File: config.mk
export PLATFORM = ihp-sg13g2
export DESIGN_NAME = prog_loader_ctrl
export DESIGN_NICKNAME = d
export VERILOG_FILES = /design/src/rtl/prog_loader_ctrl.sv
export SDC_FILE = /design/constraint.sdc
export NUM_CORES = 1
export LEC_CHECK = 0
export ABC_AREA = 1
export BUFFER_PORTS_ARGS = -buffer_cell sg13g2_buf_2
export CAP_MARGIN = 5
export CORE_MARGIN = 20
export CORE_UTILIZATION = 52
export DETAILED_ROUTE_END_ITERATION = 6
export MAX_ROUTING_LAYER = Metal4
export PLACE_DENSITY = 0.82
export SYNTH_ARGS = -nofsm -noshare
export SYNTH_HDL_FRONTEND = slang
export SYNTH_SLANG_ARGS = --single-unit
File: constraint.sdc
create_clock -name clk -period 2.21 [get_ports clk]
set_input_delay 0.663 -clock clk [delete_from_list [all_inputs] [get_ports clk]]
set_output_delay 0.663 -clock clk [all_outputs]
set_load 0.01 [all_outputs]
File: src/rtl/prog_loader_ctrl.sv
// UART-driven program loader and run controller: receives 'L' count word payloads into
// instruction memory, and 'R'/'H'/'S' commands to run, halt and single-step the core.
module prog_loader_ctrl #(
  parameter int IMEM_ADDR_WIDTH = 10,
  parameter int NB_INSTRUCTION  = 32,
  parameter int NB_BYTE         = 8
) (
  input  logic                       clk,
  input  logic                       i_rst,
  input  logic [NB_BYTE-1:0]         i_rx_data,
  input  logic                       i_rx_valid,
  input  logic                       i_tx_busy,
  output logic [NB_BYTE-1:0]         o_tx_data,
  output logic                       o_tx_start,
  output logic                       o_imem_wen,
  output logic [IMEM_ADDR_WIDTH-1:0] o_imem_addr,
  output logic [NB_INSTRUCTION-1:0]  o_imem_data,
  output logic                       o_cpu_en,
  output logic                       o_cpu_rst,
  output logic                       o_busy
);

  localparam int BYTES_PER_WORD = NB_INSTRUCTION / NB_BYTE;
  localparam int BCNT_W         = (BYTES_PER_WORD > 1) ? $clog2(BYTES_PER_WORD) : 1;
  localparam int IDX_W          = IMEM_ADDR_WIDTH - 2;
  localparam int CNT_W          = 2 * NB_BYTE;

  localparam logic [BCNT_W-1:0]  LAST_BYTE = BCNT_W'(BYTES_PER_WORD - 1);
  localparam logic [CNT_W:0]     ONE_EXT   = 1;
  localparam logic [CNT_W:0]     MAX_WORDS = ONE_EXT << IDX_W;

  localparam logic [NB_BYTE-1:0] CMD_LOAD = NB_BYTE'(8'h4C);
  localparam logic [NB_BYTE-1:0] CMD_RUN  = NB_BYTE'(8'h52);
  localparam logic [NB_BYTE-1:0] CMD_STEP = NB_BYTE'(8'h53);
  localparam logic [NB_BYTE-1:0] CMD_HALT = NB_BYTE'(8'h48);
  localparam logic [NB_BYTE-1:0] ST_ACK_B = NB_BYTE'(8'h06);
  localparam logic [NB_BYTE-1:0] ST_NAK_B = NB_BYTE'(8'h15);

  typedef enum logic [2:0] {
    ST_IDLE,
    ST_CNT_LO,
    ST_CNT_HI,
    ST_LOAD,
    ST_ACK,
    ST_RUN,
    ST_STEP
  } state_t;

  state_t                      state_q, state_d;
  logic [CNT_W-1:0]            count_q, count_d;
  logic [CNT_W-1:0]            word_idx_q, word_idx_d;
  logic [BCNT_W-1:0]           byte_cnt_q, byte_cnt_d;
  logic [NB_INSTRUCTION-1:0]   asm_q, asm_d;
  logic                        wen_q, wen_d;
  logic [IMEM_ADDR_WIDTH-1:0]  addr_q, addr_d;
  logic [NB_INSTRUCTION-1:0]   data_q, data_d;
  logic [NB_BYTE-1:0]          tx_data_q, tx_data_d;
  logic                        cpu_rst_q, cpu_rst_d;
  logic                        tx_start;

  logic [CNT_W-1:0]            full_count;
  logic [CNT_W-1:0]            idx_inc;
  logic                        final_pulse;
  logic                        loader_next;

  assign full_count  = {i_rx_data, count_q[NB_BYTE-1:0]};
  assign idx_inc     = word_idx_q + CNT_W'(1);
  // The write-pulse cycle of the last word is where the transfer is closed out.
  assign final_pulse = wen_q && (idx_inc == count_q);

  always_comb begin
    state_d    = state_q;
    count_d    = count_q;
    word_idx_d = word_idx_q;
    byte_cnt_d = byte_cnt_q;
    asm_d      = asm_q;
    wen_d      = 1'b0;
    addr_d     = addr_q;
    data_d     = data_q;
    tx_data_d  = tx_data_q;
    tx_start   = 1'b0;

    unique case (state_q)
      ST_IDLE: begin
        if (i_rx_valid) begin
          if (i_rx_data == CMD_LOAD)      state_d = ST_CNT_LO;
          else if (i_rx_data == CMD_RUN)  state_d = ST_RUN;
          else if (i_rx_data == CMD_STEP) state_d = ST_STEP;
        end
      end

      ST_CNT_LO: begin
        if (i_rx_valid) begin
          count_d[NB_BYTE-1:0] = i_rx_data;
          state_d              = ST_CNT_HI;
        end
      end

      ST_CNT_HI: begin
        if (i_rx_valid) begin
          count_d[CNT_W-1:NB_BYTE] = i_rx_data;
          word_idx_d               = '0;
          byte_cnt_d               = '0;
          if (full_count == '0) begin
            state_d   = ST_ACK;
            tx_data_d = ST_ACK_B;
          end else if ({1'b0, full_count} > MAX_WORDS) begin
            state_d   = ST_ACK;
            tx_data_d = ST_NAK_B;
          end else begin
            state_d = ST_LOAD;
          end
        end
      end

      ST_LOAD: begin
        if (wen_q) begin
          word_idx_d = idx_inc;
        end
        if (final_pulse) begin
          state_d   = ST_ACK;
          tx_data_d = ST_ACK_B;
        end else if (i_rx_valid) begin
          // Bytes arrive least-significant first.
          asm_d[byte_cnt_q*NB_BYTE +: NB_BYTE] = i_rx_data;
          if (byte_cnt_q == LAST_BYTE) begin
            byte_cnt_d = '0;
            wen_d      = 1'b1;
            data_d     = asm_d;
            addr_d     = {word_idx_q[IDX_W-1:0], 2'b00};
          end else begin
            byte_cnt_d = byte_cnt_q + BCNT_W'(1);
          end
        end
      end

      ST_ACK: begin
        if (!i_tx_busy) begin
          tx_start = 1'b1;
          state_d  = ST_IDLE;
        end
      end

      ST_RUN: begin
        if (i_rx_valid && (i_rx_data == CMD_HALT)) begin
          state_d = ST_IDLE;
        end
      end

      ST_STEP: begin
        state_d = ST_IDLE;
      end

      default: begin
        state_d = ST_IDLE;
      end
    endcase
  end

  // Core stays in reset through the whole load and one extra cycle after the ACK leaves.
  assign loader_next = (state_d == ST_CNT_LO) || (state_d == ST_CNT_HI) ||
                       (state_d == ST_LOAD)   || (state_d == ST_ACK);
  assign cpu_rst_d   = !loader_next && (state_q != ST_ACK);

  always_ff @(posedge clk or negedge i_rst) begin
    if (!i_rst) begin
      state_q    <= ST_IDLE;
      count_q    <= '0;
      word_idx_q <= '0;
      byte_cnt_q <= '0;
      asm_q      <= '0;
      wen_q      <= 1'b0;
      addr_q     <= '0;
      data_q     <= '0;
      tx_data_q  <= '0;
      cpu_rst_q  <= 1'b0;
    end else begin
      state_q    <= state_d;
      count_q    <= count_d;
      word_idx_q <= word_idx_d;
      byte_cnt_q <= byte_cnt_d;
      asm_q      <= asm_d;
      wen_q      <= wen_d;
      addr_q     <= addr_d;
      data_q     <= data_d;
      tx_data_q  <= tx_data_d;
      cpu_rst_q  <= cpu_rst_d;
    end
  end

  assign o_tx_data   = tx_data_q;
  assign o_tx_start  = tx_start;
  assign o_imem_wen  = wen_q;
  assign o_imem_addr = addr_q;
  assign o_imem_data = data_q;
  assign o_cpu_en    = (state_q == ST_RUN) || (state_q == ST_STEP);
  assign o_cpu_rst   = cpu_rst_q;
  assign o_busy      = (state_q != ST_IDLE) && (state_q != ST_RUN);

endmodule

==> key figures, run 1 <==
Timing
  – Final Hold Violating Endpoints: 0
  – Clock skew: ~0.016 ns
  – Final Max Slew Viols: 0
  – Rel. slew slack: a little over four fifths
  – Max-fanout violation count: 1
  – Max Freq: approximately 440 MHz
  – RSZ-0062 raised after global routing: true
  – Worst-Margin Slew: 0.388 ns
  – Sum Neg Setup Slack: -0.676 ns
  – Final worst slack: -0.0531 ns
  – Setup violators final: 28
  – Min Hold Slack: 0.300 ns
  – Crit path time final: about 2.3 ns
  – Final period utilization: 102%

Logic synthesis
  – Top-count cell post-synth: nand2_1
  – Synth top area share: between 50 and 60%
  – Post-synthesis xor/xnor area fraction: under 10%
  – Ys flop type: dfrbpq_1
  – Mux contribution to synthesized area: under 10%
  – Synthesized flop and latch total: between 100 and 150
  – Syn Inst Count: about 560
  – Cell taking the most area after synthesis: dfrbpq_1
  – Synth top cells by count: nand2_1 (122), dfrbpq_1 (106), o21ai_1 (62)
  – Ys Warns: 1
  – Sequential area share after synthesis: between 50% and 60%
  – Syn avg cell area: between 15 and 20 sq um
  – Main combinational cell family by area after synthesis: simple AND/OR/NAND/NOR gates
  – Post-synthesis compound-gate area fraction: under 10%
  – Synth unique cells: 29
  – Post-synthesis simple-gate area fraction: 19.2%
  – Synth area leaders: dfrbpq_1 (55%), nand2_1 (9.4%), mux2_1 (7.9%)
  – Cell Area, Synth: 0.00945 sq mm

Clocking
  – CTS tree: built
  – Root Driver: buf_4
  – Cts bufs inserted: 17
  – Clock transition at the registers of the reported paths: around 0.040 ns
  – Skew-Pair Late Insertion Delay: 0.35 ns
  – H-tree lvl count: 4
  – Hold_buf cts: 0
  – Clk buf depth: 2
  – Sink Count: 106

Setup path
  – CP Capture Type: flop
  – Critical path data required time: 2.43 ns
  – Slowest cell delay on critical path: about 0.2 ns
  – Crit path kind: flop to flop
  – Most common cell on crit path: nand3_1
  – Type of origin of the critical path: flop
  – Worst-path cell chain: nand3_1 > nor3_2 > nand4_1 > nor3_2 > nand3_1 > nor3_2 > xnor2_1 > xor2_1 > nand3_1 > nand3_1 > nor2_2 > buf_8 > buf_2 > mux2_1
  – CP max FO: 4
  – Critical path arrival: 2.49 ns
  – Critical-path top delay cell: dfrbpq_2

Run status
  – Failing checks: fanout limit, setup timing
  – Status: finished with violations

Floorplan
  – Die height: ~170 microns
  – DIE AREA: about 0.031 sq mm
  – # rows: 34
  – Num ports: 67
  – Initial core utilization: between 50% and 60%
  – Chip Width: about 170 microns
  – Core Footprint: 0.0173 sq mm
  – Well Taps: 0

Detailed routing
  – Detailed Routing Iterations Pass 1: 4
  – Drt drc: 0
  – Routed len/inst: around 25 microns
  – Total wire length: approximately 17000 microns
  – Routed via count: around 4200
  – Final antenna-violating net count: 0
  – Initial drt markers: slightly below 200
  – Vias per cell: 6.13

Layout
  – Ant diodes: 0
  – Final Non-Filler Cells: between 600 and 700
  – Finished Core Util: about 65%
  – Post-route cell area: around 0.011 sq mm
  – # fillers: 787
  – # nets final: 700
  – Share of cells above drive strength 1: between 20% and 30%
  – Layout area overhead: 18.8%

GRT
  – Global-route wire length before repair: 26300 microns
  – Largest net degree at the start of global routing: 17
  – Grt ovf: 0
  – GRT Util Overall: 10.2%
  – Initial antenna violation count: 0
  – Vias in the first global route: 4215

Placed design
  – Post-Place Cells: 650
  – DP Area: 0.0101 sq mm
  – I/O Buffers: 60
  – Final HPWL DP: between 10000 and 15000 microns
  – Gpl congestion: just over 0.6

Power
  – Pwr/cell area: 369 mW/mm^2
  – Lkg Pwr: roughly 470 nW
  – Maximum VDD drop: 6.78 mV

Min path
  – Hold crit path type: flop to flop

Run
  – Max_cap viols: 0
through the flow:
| stage | total power, W | worst slack [ns] |
|---|---|---|
| after floorplan | 0.00303 | 0.152 |
| after global placement | 0.00313 | 0.0561 |
| after detailed placement | 0.00315 | -0.0497 |
| after CTS | 0.00414 | 0.00294 |
| after global routing | 0.00428 | -0.233 |
| final | 0.00415 | -0.0531 |
layout by cell type, fill, tap and decap left out, types with 2 or more instances in the layout:
master    count
a21oi_1      14
a21oi_2      10
buf_1        46
buf_16        9
buf_2        67
buf_8        26
dfrbpq_1    104
dfrbpq_2      2
inv_1        64
mux2_1       41
nand2_1     115
nand2_2       7
nand2b_1      2
nand3_1      27
nand4_1       8
nor2_1       25
nor2_2       14
nor2b_1       5
nor3_1       13
nor3_2        3
nor4_1        2
o21ai_1      62
tielo         6
xnor2_1       7
xor2_1        4
worst max-delay path: cells and delay by family, from the launching register on:
family                 cells  cell delay (ns)
XOR/XNOR                   2             0.27
buffers and inverters      2             0.22
flip-flops                 1             0.20
multiplexers               1             0.16
AND/OR/NAND/NOR            9             1.26
where the power goes:
group	switching (W)	total [W]	internal, W
Sequential	0.0000703	0.00276	0.00269
Combinational	0.000248	0.000384	0.000136
Clock	0.000447	0.00100	0.000555
Total	0.000765	0.00415	0.00338
cells by family after synthesis:
logic type,count (synthesis)
AO/OA/AOI/OAI,87
other,1
multiplexers,41
XOR/XNOR,11
flip-flops,106
buffers and inverters,91
AND/OR/NAND/NOR,227
what timing repair did:
item / 4_1_cts / 5_1_grt
endpoints found under the setup margin: 38 / 70
resized for setup: 6 / 79
setup buffers: 3 / 16
pin swaps: 3 / 14
registers in the layout, summed over array words and instances (netlist names):
signal,flops
o_imem_wen,1
state_q,3
byte_cnt_q,2
o_tx_data,3
asm_q,24
o_imem_data,32
o_cpu_rst,1
word_idx_q,16
count_q,16
o_imem_addr,8
final cells by class:
cell class                 count  area [sq um]  area share (%)
sequential                   106          5200            46.3
multi-input combinational    366          3650            32.5
timing repair buffer         132          1590            14.1
clock buffer                  17           392            3.49
inverter                      59           334            2.97
tie                            6          43.5           0.388
clock inverter                 6          32.7           0.291
layer usage:
metal / part of all wire [%] / vias to the layer above / routed length (microns) / GRT usage [%]
Metal3: 41 / 131 / 7090 / 11.1
Metal1: - / 2175 / - / -
Metal2: 54 / 1933 / 9390 / 19.3
Metal5: 0 / - / 0 / -
Metal4: 5.6 / 0 / 981 / 0
final timing paths:
path | startpoint | to | slack, ns | cells after the start
setup / recovery | word_idx_q[1]$_DFFE_PN0P_ | o_imem_data[8]$_DFFE_PN0P_ | -0.05 | 14
setup reg to reg | word_idx_q[1]$_DFFE_PN0P_ | o_imem_data[8]$_DFFE_PN0P_ | -0.05 | 14
min in group asynchronous | i_rst | asm_q[20]$_DFFE_PN0P_ | 0.55 | 1
hold / removal | asm_q[4]$_DFFE_PN0P_ | asm_q[4]$_DFFE_PN0P_ | 0.30 | 2
max in group asynchronous | i_rst | word_idx_q[7]$_DFFE_PN0P_ | 1.08 | 3
hold reg to reg | asm_q[4]$_DFFE_PN0P_ | asm_q[4]$_DFFE_PN0P_ | 0.30 | 2
Power figures use the tool's default switching activity.
==> inputs of run 2 (changes only) <==
--- a/config.mk
+++ b/config.mk
@@ -9,10 +9,10 @@
 export BUFFER_PORTS_ARGS = -buffer_cell sg13g2_buf_2
 export CAP_MARGIN = 5
 export CORE_MARGIN = 20
-export CORE_UTILIZATION = 52
+export CORE_UTILIZATION = 57
 export DETAILED_ROUTE_END_ITERATION = 6
 export MAX_ROUTING_LAYER = Metal4
-export PLACE_DENSITY = 0.82
+export PLACE_DENSITY = 0.85
 export SYNTH_ARGS = -nofsm -noshare
 export SYNTH_HDL_FRONTEND = slang
 export SYNTH_SLANG_ARGS = --single-unit
==> constraint.sdc (replaced) <==
create_clock -name clk -period 2.1 [get_ports clk]
set_input_delay 0.63 -clock clk [delete_from_list [all_inputs] [get_ports clk]]
set_output_delay 0.63 -clock clk [all_outputs]
set_load 0.01 [all_outputs]
==> key figures, run 2 (same netlist as run 1, synthesis figures left out) <==
Setup path
  – CP Capture Point: asm_q[8]$_DFFE_PN0P_
  – Slowest cell delay on critical path: 0.20 ns (about the same)
  – Critical Path Stages: 18 (+4)
  – Worst-path cell chain: nand3_1 > nor3_2 > nand4_1 > nor3_2 > buf_2 > buf_2 > buf_1 > xnor2_1 > xnor2_1 > nor2_1 > nand3_1 > nor2b_1 > nand3_1 > nand3_1 > buf_2 > buf_8 > buf_2 > mux2_1
  – CP top delay family: simple AND/OR/NAND/NOR gates
  – Worst R2R Start: word_idx_q[0]$_DFFE_PN0P_
  – Buf/Inv on CP: 6 (+4)
  – R2R setup slack: -0.13 ns (-0.07 ns)
  – Type of origin of the critical path: flop
  – R2R depth: 18 (+4)
  – FF-to-FF End: asm_q[8]$_DFFE_PN0P_
  – Critical-path top delay cell: dfrbpq_2
  – Critical path arrival: 2.45 ns (-0.04 ns)
  – Crit path kind: flop to flop
  – CP startpoint: word_idx_q[0]$_DFFE_PN0P_
  – Critical path data required time: 2.32 ns (-0.11 ns)
  – CP Capture Type: flop
  – CP max FO: 7 (+3)

Floorplan
  – Die height: 169 microns (-3.5%)
  – Core Footprint: 0.0160 sq mm (-7.4%)
  – Chip Width: 169 microns (-3.5%)
  – Initial core utilization: 59.1% (+4.4 points)
  – Num ports: 67 (unchanged)
  – # rows: 33 (-2.9%)
  – DIE AREA: 0.0285 sq mm (-6.8%)
  – Well Taps: 0 (unchanged)

Timing
  – Final period utilization: 106% (+3.6 points)
  – Min Hold Slack: 0.299 ns (-0.00113 ns)
  – Final worst slack: -0.126 ns (-0.0724 ns)
  – RSZ-0062 raised after global routing: true
  – Max-fanout violation count: 1 (unchanged)
  – Worst-Margin Slew: 0.286 ns (-0.102 ns)
  – Crit path time final: 2.23 ns (-0.0376 ns)
  – Final Max Slew Viols: 0 (unchanged)
  – Final Hold Violating Endpoints: 0 (unchanged)
  – Sum Neg Setup Slack: -5.22 ns (-4.54 ns)
  – Clock skew: 0.00519 ns (-0.0106 ns)
  – Max Freq: 449 MHz (+1.7%)
  – Rel. slew slack: 88.6% (+4.1 points)
  – Setup violators final: 69 (+150%)

Clocking
  – Skew-Pair Late Insertion Delay: 0.34 ns (about the same)
  – Cts bufs inserted: 17 (unchanged)
  – Clock transition at the registers of the reported paths: 0.04 ns (about the same)
  – Root Driver: buf_4
  – CTS tree: built
  – Sink Count: 106 (unchanged)
  – Clk buf depth: 2 (unchanged)
  – Hold_buf cts: 0 (unchanged)
  – H-tree lvl count: 4 (unchanged)

Layout
  – Largest register FFs: 32 (unchanged)
  – Share of cells above drive strength 1: 19.2% (-1.3 points)
  – Commonest non-fill, non-tap cell in the layout: nand2_1
  – Post-route cell area: 0.0112 sq mm (-0.28%)
  – Ant diodes: 0 (unchanged)
  – # nets final: 722 (+3.1%)
  – Most frequent cells in the layout: nand2_1 (112), dfrbpq_1 (104), buf_2 (70)
  – # fillers: 682 (-13%)
  – Layout area overhead: 18.5%

GRT
  – Metal4 GRT Util: 0.466% (+0.47 points)
  – GRT Max-Usage Layer: Metal2
  – Initial antenna violation count: 0 (unchanged)
  – Largest net degree at the start of global routing: 17 (unchanged)
  – Grt ovf: 0 (unchanged)
  – Global-route wire length before repair: 29100 microns (+10%)
  – Vias in the first global route: 4412 (+4.7%)
  – Metal2 Use GR: 24.3% (+5.0 points)
  – GRT Util Overall: 12.3% (+2.1 points)
  – Metal3 Use GR: 12.2% (+1.0 points)

Placed design
  – Worst slack at placement: -0.185 ns (-0.135 ns)
  – Final HPWL DP: 13500 microns (+4.3%)
  – DP Area: 0.0102 sq mm (+0.92%)
  – I/O Buffers: 60 (unchanged)
  – Gpl congestion: 0.627 (+0.59%)

Detailed routing
  – Routed len/inst: 26.3 microns (+4.3%)
  – Initial drt markers: 254 (+30%)
  – Drt drc: 0 (unchanged)
  – Total wire length: 18800 microns (+7.6%)
  – Routed via count: 4553 (+7.4%)
  – Detailed Routing Iterations Pass 1: 4 (unchanged)
  – Final antenna-violating net count: 0 (unchanged)
  – Vias per cell: 6.38 (+4.1%)

Power
  – Seq pwr share: 65.3% (-1.3 points)
  – Pwr/cell area: 397 mW/mm^2 (+7.6%)
  – Clk pwr share: 24.1% (about the same)
  – Maximum VDD drop: 4.43 mV (-35%)
  – Switching share of power: 19.3% (+0.87 points)
  – Gate power share: 10.6% (+1.4 points)
  – Pwr Total: 0.00445 W (+7.3%)
  – Lkg Pwr: 387 nW (-17%)
  – Psw: 0.000860 W (+12%)
  – Power Internal: 0.00359 W (+6.2%)

Run status
  – Status: finished with violations
  – Failing checks: fanout limit, setup timing

Min path
  – Hold crit path type: flop to flop

Run
  – Max_cap viols: 0 (unchanged)
-- run 2: changes by cell type in the layout (fill, tap and decap cells not counted), moves of 3 or more --
| cell | previous run | this run |
|---|---|---|
| a21oi_2 | 10 | 3 |
| a21oi_1 | 14 | 21 |
| nor2_1 | 25 | 28 |
| buf_8 | 26 | 30 |
| buf_16 | 9 | 3 |
| buf_2 | 67 | 70 |
| buf_1 | 46 | 67 |
| nor2_2 | 14 | 11 |
| nand2_1 | 115 | 112 |
| nand2_2 | 7 | 10 |
-- run 2: what timing repair did --
action | in CTS | in global routing
endpoints found under the setup margin | 69 | 75
gates cloned | 0 | 0
pin swaps | 12 | 13
resized for setup | 19 | 47
setup buffers | 30 | 8
-- run 2: worst reg2reg max path, stage delays in order (launching register included) --
cell,delay (ns)
dfrbpq_2,0.20
nand3_1,0.14
nor3_2,0.12
nand4_1,0.16
nor3_2,0.12
buf_2,0.11
buf_2,0.08
buf_1,0.07
xnor2_1,0.12
xnor2_1,0.10
nor2_1,0.07
nand3_1,0.08
nor2b_1,0.09
nand3_1,0.12
nand3_1,0.09
buf_2,0.10
buf_8,0.09
buf_2,0.10
mux2_1,0.16
-- run 2: through the flow --
step,util [%],std cells
floorplan,-,569
global placement,63.6,659
detailed placement,63.6,659
CTS,68.2,709
global route,70.1,714
finish,70.1,714
-- run 2: area by class of cell --
cell class / instances / area, sq um / share of cell area [%]
flip-flops and latches: 106 / 5200 / 46.4
multi-input cells: 366 / 3610 / 32.3
repair buffers: 154 / 1590 / 14.2
clock buffers: 17 / 392 / 3.50
inverters: 59 / 336 / 3.00
tie cells: 6 / 43.5 / 0.389
clock inverters: 6 / 32.7 / 0.292
-- run 2: worst min-delay path by stage --
| stage | start | end | slack, ns | cells after the start |
|---|---|---|---|---|
| CTS | asm_q[3]$_DFFE_PN0P_ | asm_q[3]$_DFFE_PN0P_ | 0.30 | 2 |
| finish | o_imem_addr[4]$_DFFE_PN0P_ | o_imem_addr[4]$_DFFE_PN0P_ | 0.30 | 2 |
| floorplan | count_q[13]$_DFFE_PN0P_ | count_q[13]$_DFFE_PN0P_ | 0.27 | 2 |
| detailed placement | asm_q[3]$_DFFE_PN0P_ | asm_q[3]$_DFFE_PN0P_ | 0.29 | 2 |
| global placement | asm_q[5]$_DFFE_PN0P_ | asm_q[5]$_DFFE_PN0P_ | 0.28 | 2 |
| global route | asm_q[1]$_DFFE_PN0P_ | asm_q[1]$_DFFE_PN0P_ | 0.30 | 2 |
-- run 2: power by group through the flow --
stage	Clock, W	Sequential, W	Combinational, W
6_report	0.00107	0.00291	0.000471
2_1_floorplan	0	0.00292	0.000269
3_3_place_gp	0	0.00293	0.000378
3_5_place_dp	0	0.00293	0.000401
5_1_grt	0.00115	0.00292	0.000520
4_1_cts	0.00108	0.00291	0.000437
-- run 2: metal layers --
metal | vias to the layer above | routed length [microns]
Metal5 | - | 0
Metal2 | 2125 | 10300
Metal1 | 2220 | -
Metal4 | 0 | 1160
Metal3 | 208 | 7320
==> inputs of run 3 (changes only) <==
--- a/config.mk
+++ b/config.mk
@@ -9,10 +9,10 @@
 export BUFFER_PORTS_ARGS = -buffer_cell sg13g2_buf_2
 export CAP_MARGIN = 5
 export CORE_MARGIN = 20
-export CORE_UTILIZATION = 57
+export CORE_UTILIZATION = 62
 export DETAILED_ROUTE_END_ITERATION = 6
 export MAX_ROUTING_LAYER = Metal4
-export PLACE_DENSITY = 0.85
+export PLACE_DENSITY = 0.91
 export SYNTH_ARGS = -nofsm -noshare
 export SYNTH_HDL_FRONTEND = slang
 export SYNTH_SLANG_ARGS = --single-unit
==> constraint.sdc (replaced) <==
create_clock -name clk -period 2.6 [get_ports clk]
set_input_delay 0.78 -clock clk [delete_from_list [all_inputs] [get_ports clk]]
set_output_delay 0.78 -clock clk [all_outputs]
set_load 0.01 [all_outputs]
==> key figures, run 3 (same netlist as run 1, synthesis figures left out) <==
Min path
  – Hold crit path type: flop to flop

Layout
  – Share of cells above drive strength 1: 14.2% (-5.0 points)
  – FF/Latch Area: 0.00519 sq mm (about the same)
  – Layout area overhead: 11.1%
  – # nets final: 683 (-5.4%)
  – Most frequent cells in the layout: nand2_1 (122), dfrbpq_1 (105), buf_2 (68)
  – Commonest non-fill, non-tap cell in the layout: nand2_1
  – Area occupied by multi-input gates: 0.00352 sq mm (-2.7%)
  – Ant diodes: 0 (unchanged)
  – # fillers: 604 (-11%)
  – Largest register FFs: 32 (unchanged)
  – Post-route cell area: 0.0105 sq mm (-6.3%)
  – Finished Core Util: 72.9% (+2.8 points)

Clocking
  – Clk buf depth: 2 (unchanged)
  – Hold_buf cts: 0 (unchanged)
  – Clock transition at the registers of the reported paths: 0.04 ns (about the same)
  – CTS tree: built
  – Root Driver: buf_4
  – Sink Count: 106 (unchanged)
  – Cts bufs inserted: 17 (unchanged)
  – Skew-Pair Late Insertion Delay: 0.34 ns (about the same)
  – H-tree lvl count: 4 (unchanged)

Timing
  – Crit path time final: 2.47 ns (+0.245 ns)
  – Final Max Slew Viols: 0 (unchanged)
  – Clock skew: 0.00382 ns (-0.00138 ns)
  – Final period utilization: 95.0% (-11 points)
  – Max-fanout violation count: 1 (unchanged)
  – Worst-Margin Slew: 0.283 ns (-0.00246 ns)
  – Sum Neg Setup Slack: 0 ns (+5.22 ns)
  – Setup violators final: 0 (-100%)
  – Max Freq: 405 MHz (-9.9%)
  – Final Hold Violating Endpoints: 0 (unchanged)
  – Min Hold Slack: 0.294 ns (-0.00422 ns)
  – Rel. slew slack: 88.7% (+0.098 points)

Detailed routing
  – Routed via count: 4309 (-5.4%)
  – Total wire length: 17700 microns (-5.8%)
  – Metal3 WL: 6790 microns (-7.3%)
  – Drt drc: 0 (unchanged)
  – Detailed Routing Iterations Pass 1: 4 (unchanged)
  – Routed len/inst: 26.2 microns (-0.37%)
  – Vias per cell: 6.38 (+0.11%)
  – Wl on Metal2: 9800 microns (-4.9%)
  – Final antenna-violating net count: 0 (unchanged)
  – Metal4 routed WL: 1110 microns (-4.5%)
  – Initial drt markers: 258 (+1.6%)

Run
  – Max_cap viols: 0 (unchanged)

GRT
  – Grt ovf: 0 (unchanged)
  – GRT Util Overall: 12.6% (+0.33 points)
  – Largest net degree at the start of global routing: 17 (unchanged)
  – Initial antenna violation count: 0 (unchanged)
  – Global-route wire length before repair: 27700 microns (-4.6%)
  – Vias in the first global route: 4155 (-5.8%)

Placed design
  – I/O Buffers: 60 (unchanged)
  – Final HPWL DP: 13700 microns (+1.9%)
  – Gpl congestion: 0.607 (-3.2%)
  – DP Area: 0.0100 sq mm (-1.7%)

Setup path
  – Type of origin of the critical path: flop
  – Crit path kind: flop to flop
  – Critical path arrival: 2.67 ns (+0.22 ns)
  – CP max FO: 6 (-1)
  – Critical path data required time: 2.80 ns (+0.48 ns)
  – CP Capture Type: flop

Floorplan
  – Num ports: 67 (unchanged)
  – DIE AREA: 0.0267 sq mm (-6.2%)
  – Die height: 163 microns (-3.1%)
  – # rows: 31 (-6.1%)
  – Initial core utilization: 65.7% (+6.5 points)
  – Chip Width: 163 microns (-3.1%)
  – Well Taps: 0 (unchanged)
  – Core Footprint: 0.0144 sq mm (-9.9%)

Power
  – Pwr/cell area: 336 mW/mm^2 (-15%)
  – Gate power share: 9.2% (-1.4 points)
  – Lkg Pwr: 315 nW (-19%)
  – Switching share of power: 18.6% (-0.67 points)
  – Power Internal: 0.00287 W (-20%)
  – Maximum VDD drop: 4.92 mV (+11%)
  – Seq pwr share: 66.5% (+1.2 points)
  – Clk pwr share: 24.3% (+0.2 points)
  – Pwr Total: 0.00353 W (-21%)
  – Psw: 0.000659 W (-23%)

Run status
  – Failing checks: fanout limit
  – Status: finished with violations
## run 3: changes by cell type in the layout (fill, tap and decap cells not counted), sizes merged
cell	delta
buf	-39
## run 3: worst paths after layout
path                            slack (ns)                          end  depth (start not counted)                 startpoint
worst max-delay path                  0.13    byte_cnt_q[1]$_DFFE_PN0P_                         18  word_idx_q[1]$_DFFE_PN0P_
worst min-delay path                  0.29         asm_q[0]$_DFFE_PN0P_                          2       asm_q[0]$_DFFE_PN0P_
worst max register to register        0.13    byte_cnt_q[1]$_DFFE_PN0P_                         18  word_idx_q[1]$_DFFE_PN0P_
worst min register to register        0.29         asm_q[0]$_DFFE_PN0P_                          2       asm_q[0]$_DFFE_PN0P_
max in group asynchronous             1.34   o_imem_addr[9]$_DFFE_PN0P_                          4                      i_rst
min in group asynchronous             0.64  o_imem_data[13]$_DFFE_PN0P_                          1                      i_rst
## run 3: worst max-delay path: stages, from the launching register on
cell and delay (ns):
dfrbpq_1 0.21, nand3_1 0.13, nor3_2 0.13, nand4_1 0.23, nor3_2 0.18, nand3_1 0.18
buf_1 0.11, nor2_1 0.07, nand2_1 0.06, nand2_1 0.07, xnor2_1 0.09, nor2b_1 0.14
nand3_1 0.15, nand3_1 0.10, buf_4 0.13, buf_2 0.11, and2_2 0.14, nand2_1 0.07
o21ai_1 0.06
## run 3: per-stage QoR
stage | cells | setup slack, ns
2_1_floorplan | 569 | 0.542
3_3_place_gp | 644 | 0.170
3_5_place_dp | 644 | -0.0222
4_1_cts | 668 | 0.0505
5_1_grt | 675 | -0.0229
6_report | 675 | 0.129
## run 3: repair_timing
item	CTS	global route
setup buffers	1	7
resized for setup	1	8
pin swaps	1	6
endpoints found under the setup margin	13	51
gates cloned	0	0
## run 3: layer usage
layer	GRT usage, %	part of all wire (%)
Metal4	0.206	6.3
Metal5	-	0
Metal2	25.3	55
Metal3	12.4	38
## run 3: power groups by stage
| stage | combinational, W | sequential, W | clock, W |
|---|---|---|---|
| after floorplan | 0.000217 | 0.00236 | 0 |
| after global placement | 0.000295 | 0.00237 | 0 |
| after detailed placement | 0.000315 | 0.00237 | 0 |
| after CTS | 0.000319 | 0.00235 | 0.000867 |
| after global routing | 0.000365 | 0.00236 | 0.000924 |
| final | 0.000325 | 0.00235 | 0.000858 |
## run 3: layout make-up
class                   count  share of cell area, %
flip-flops and latches    106                   49.5
multi-input cells         366                   33.5
repair buffers            115                   9.49
clock buffers              17                   3.73
inverters                  59                   3.08
tie cells                   6                  0.415
clock inverters             6                  0.311
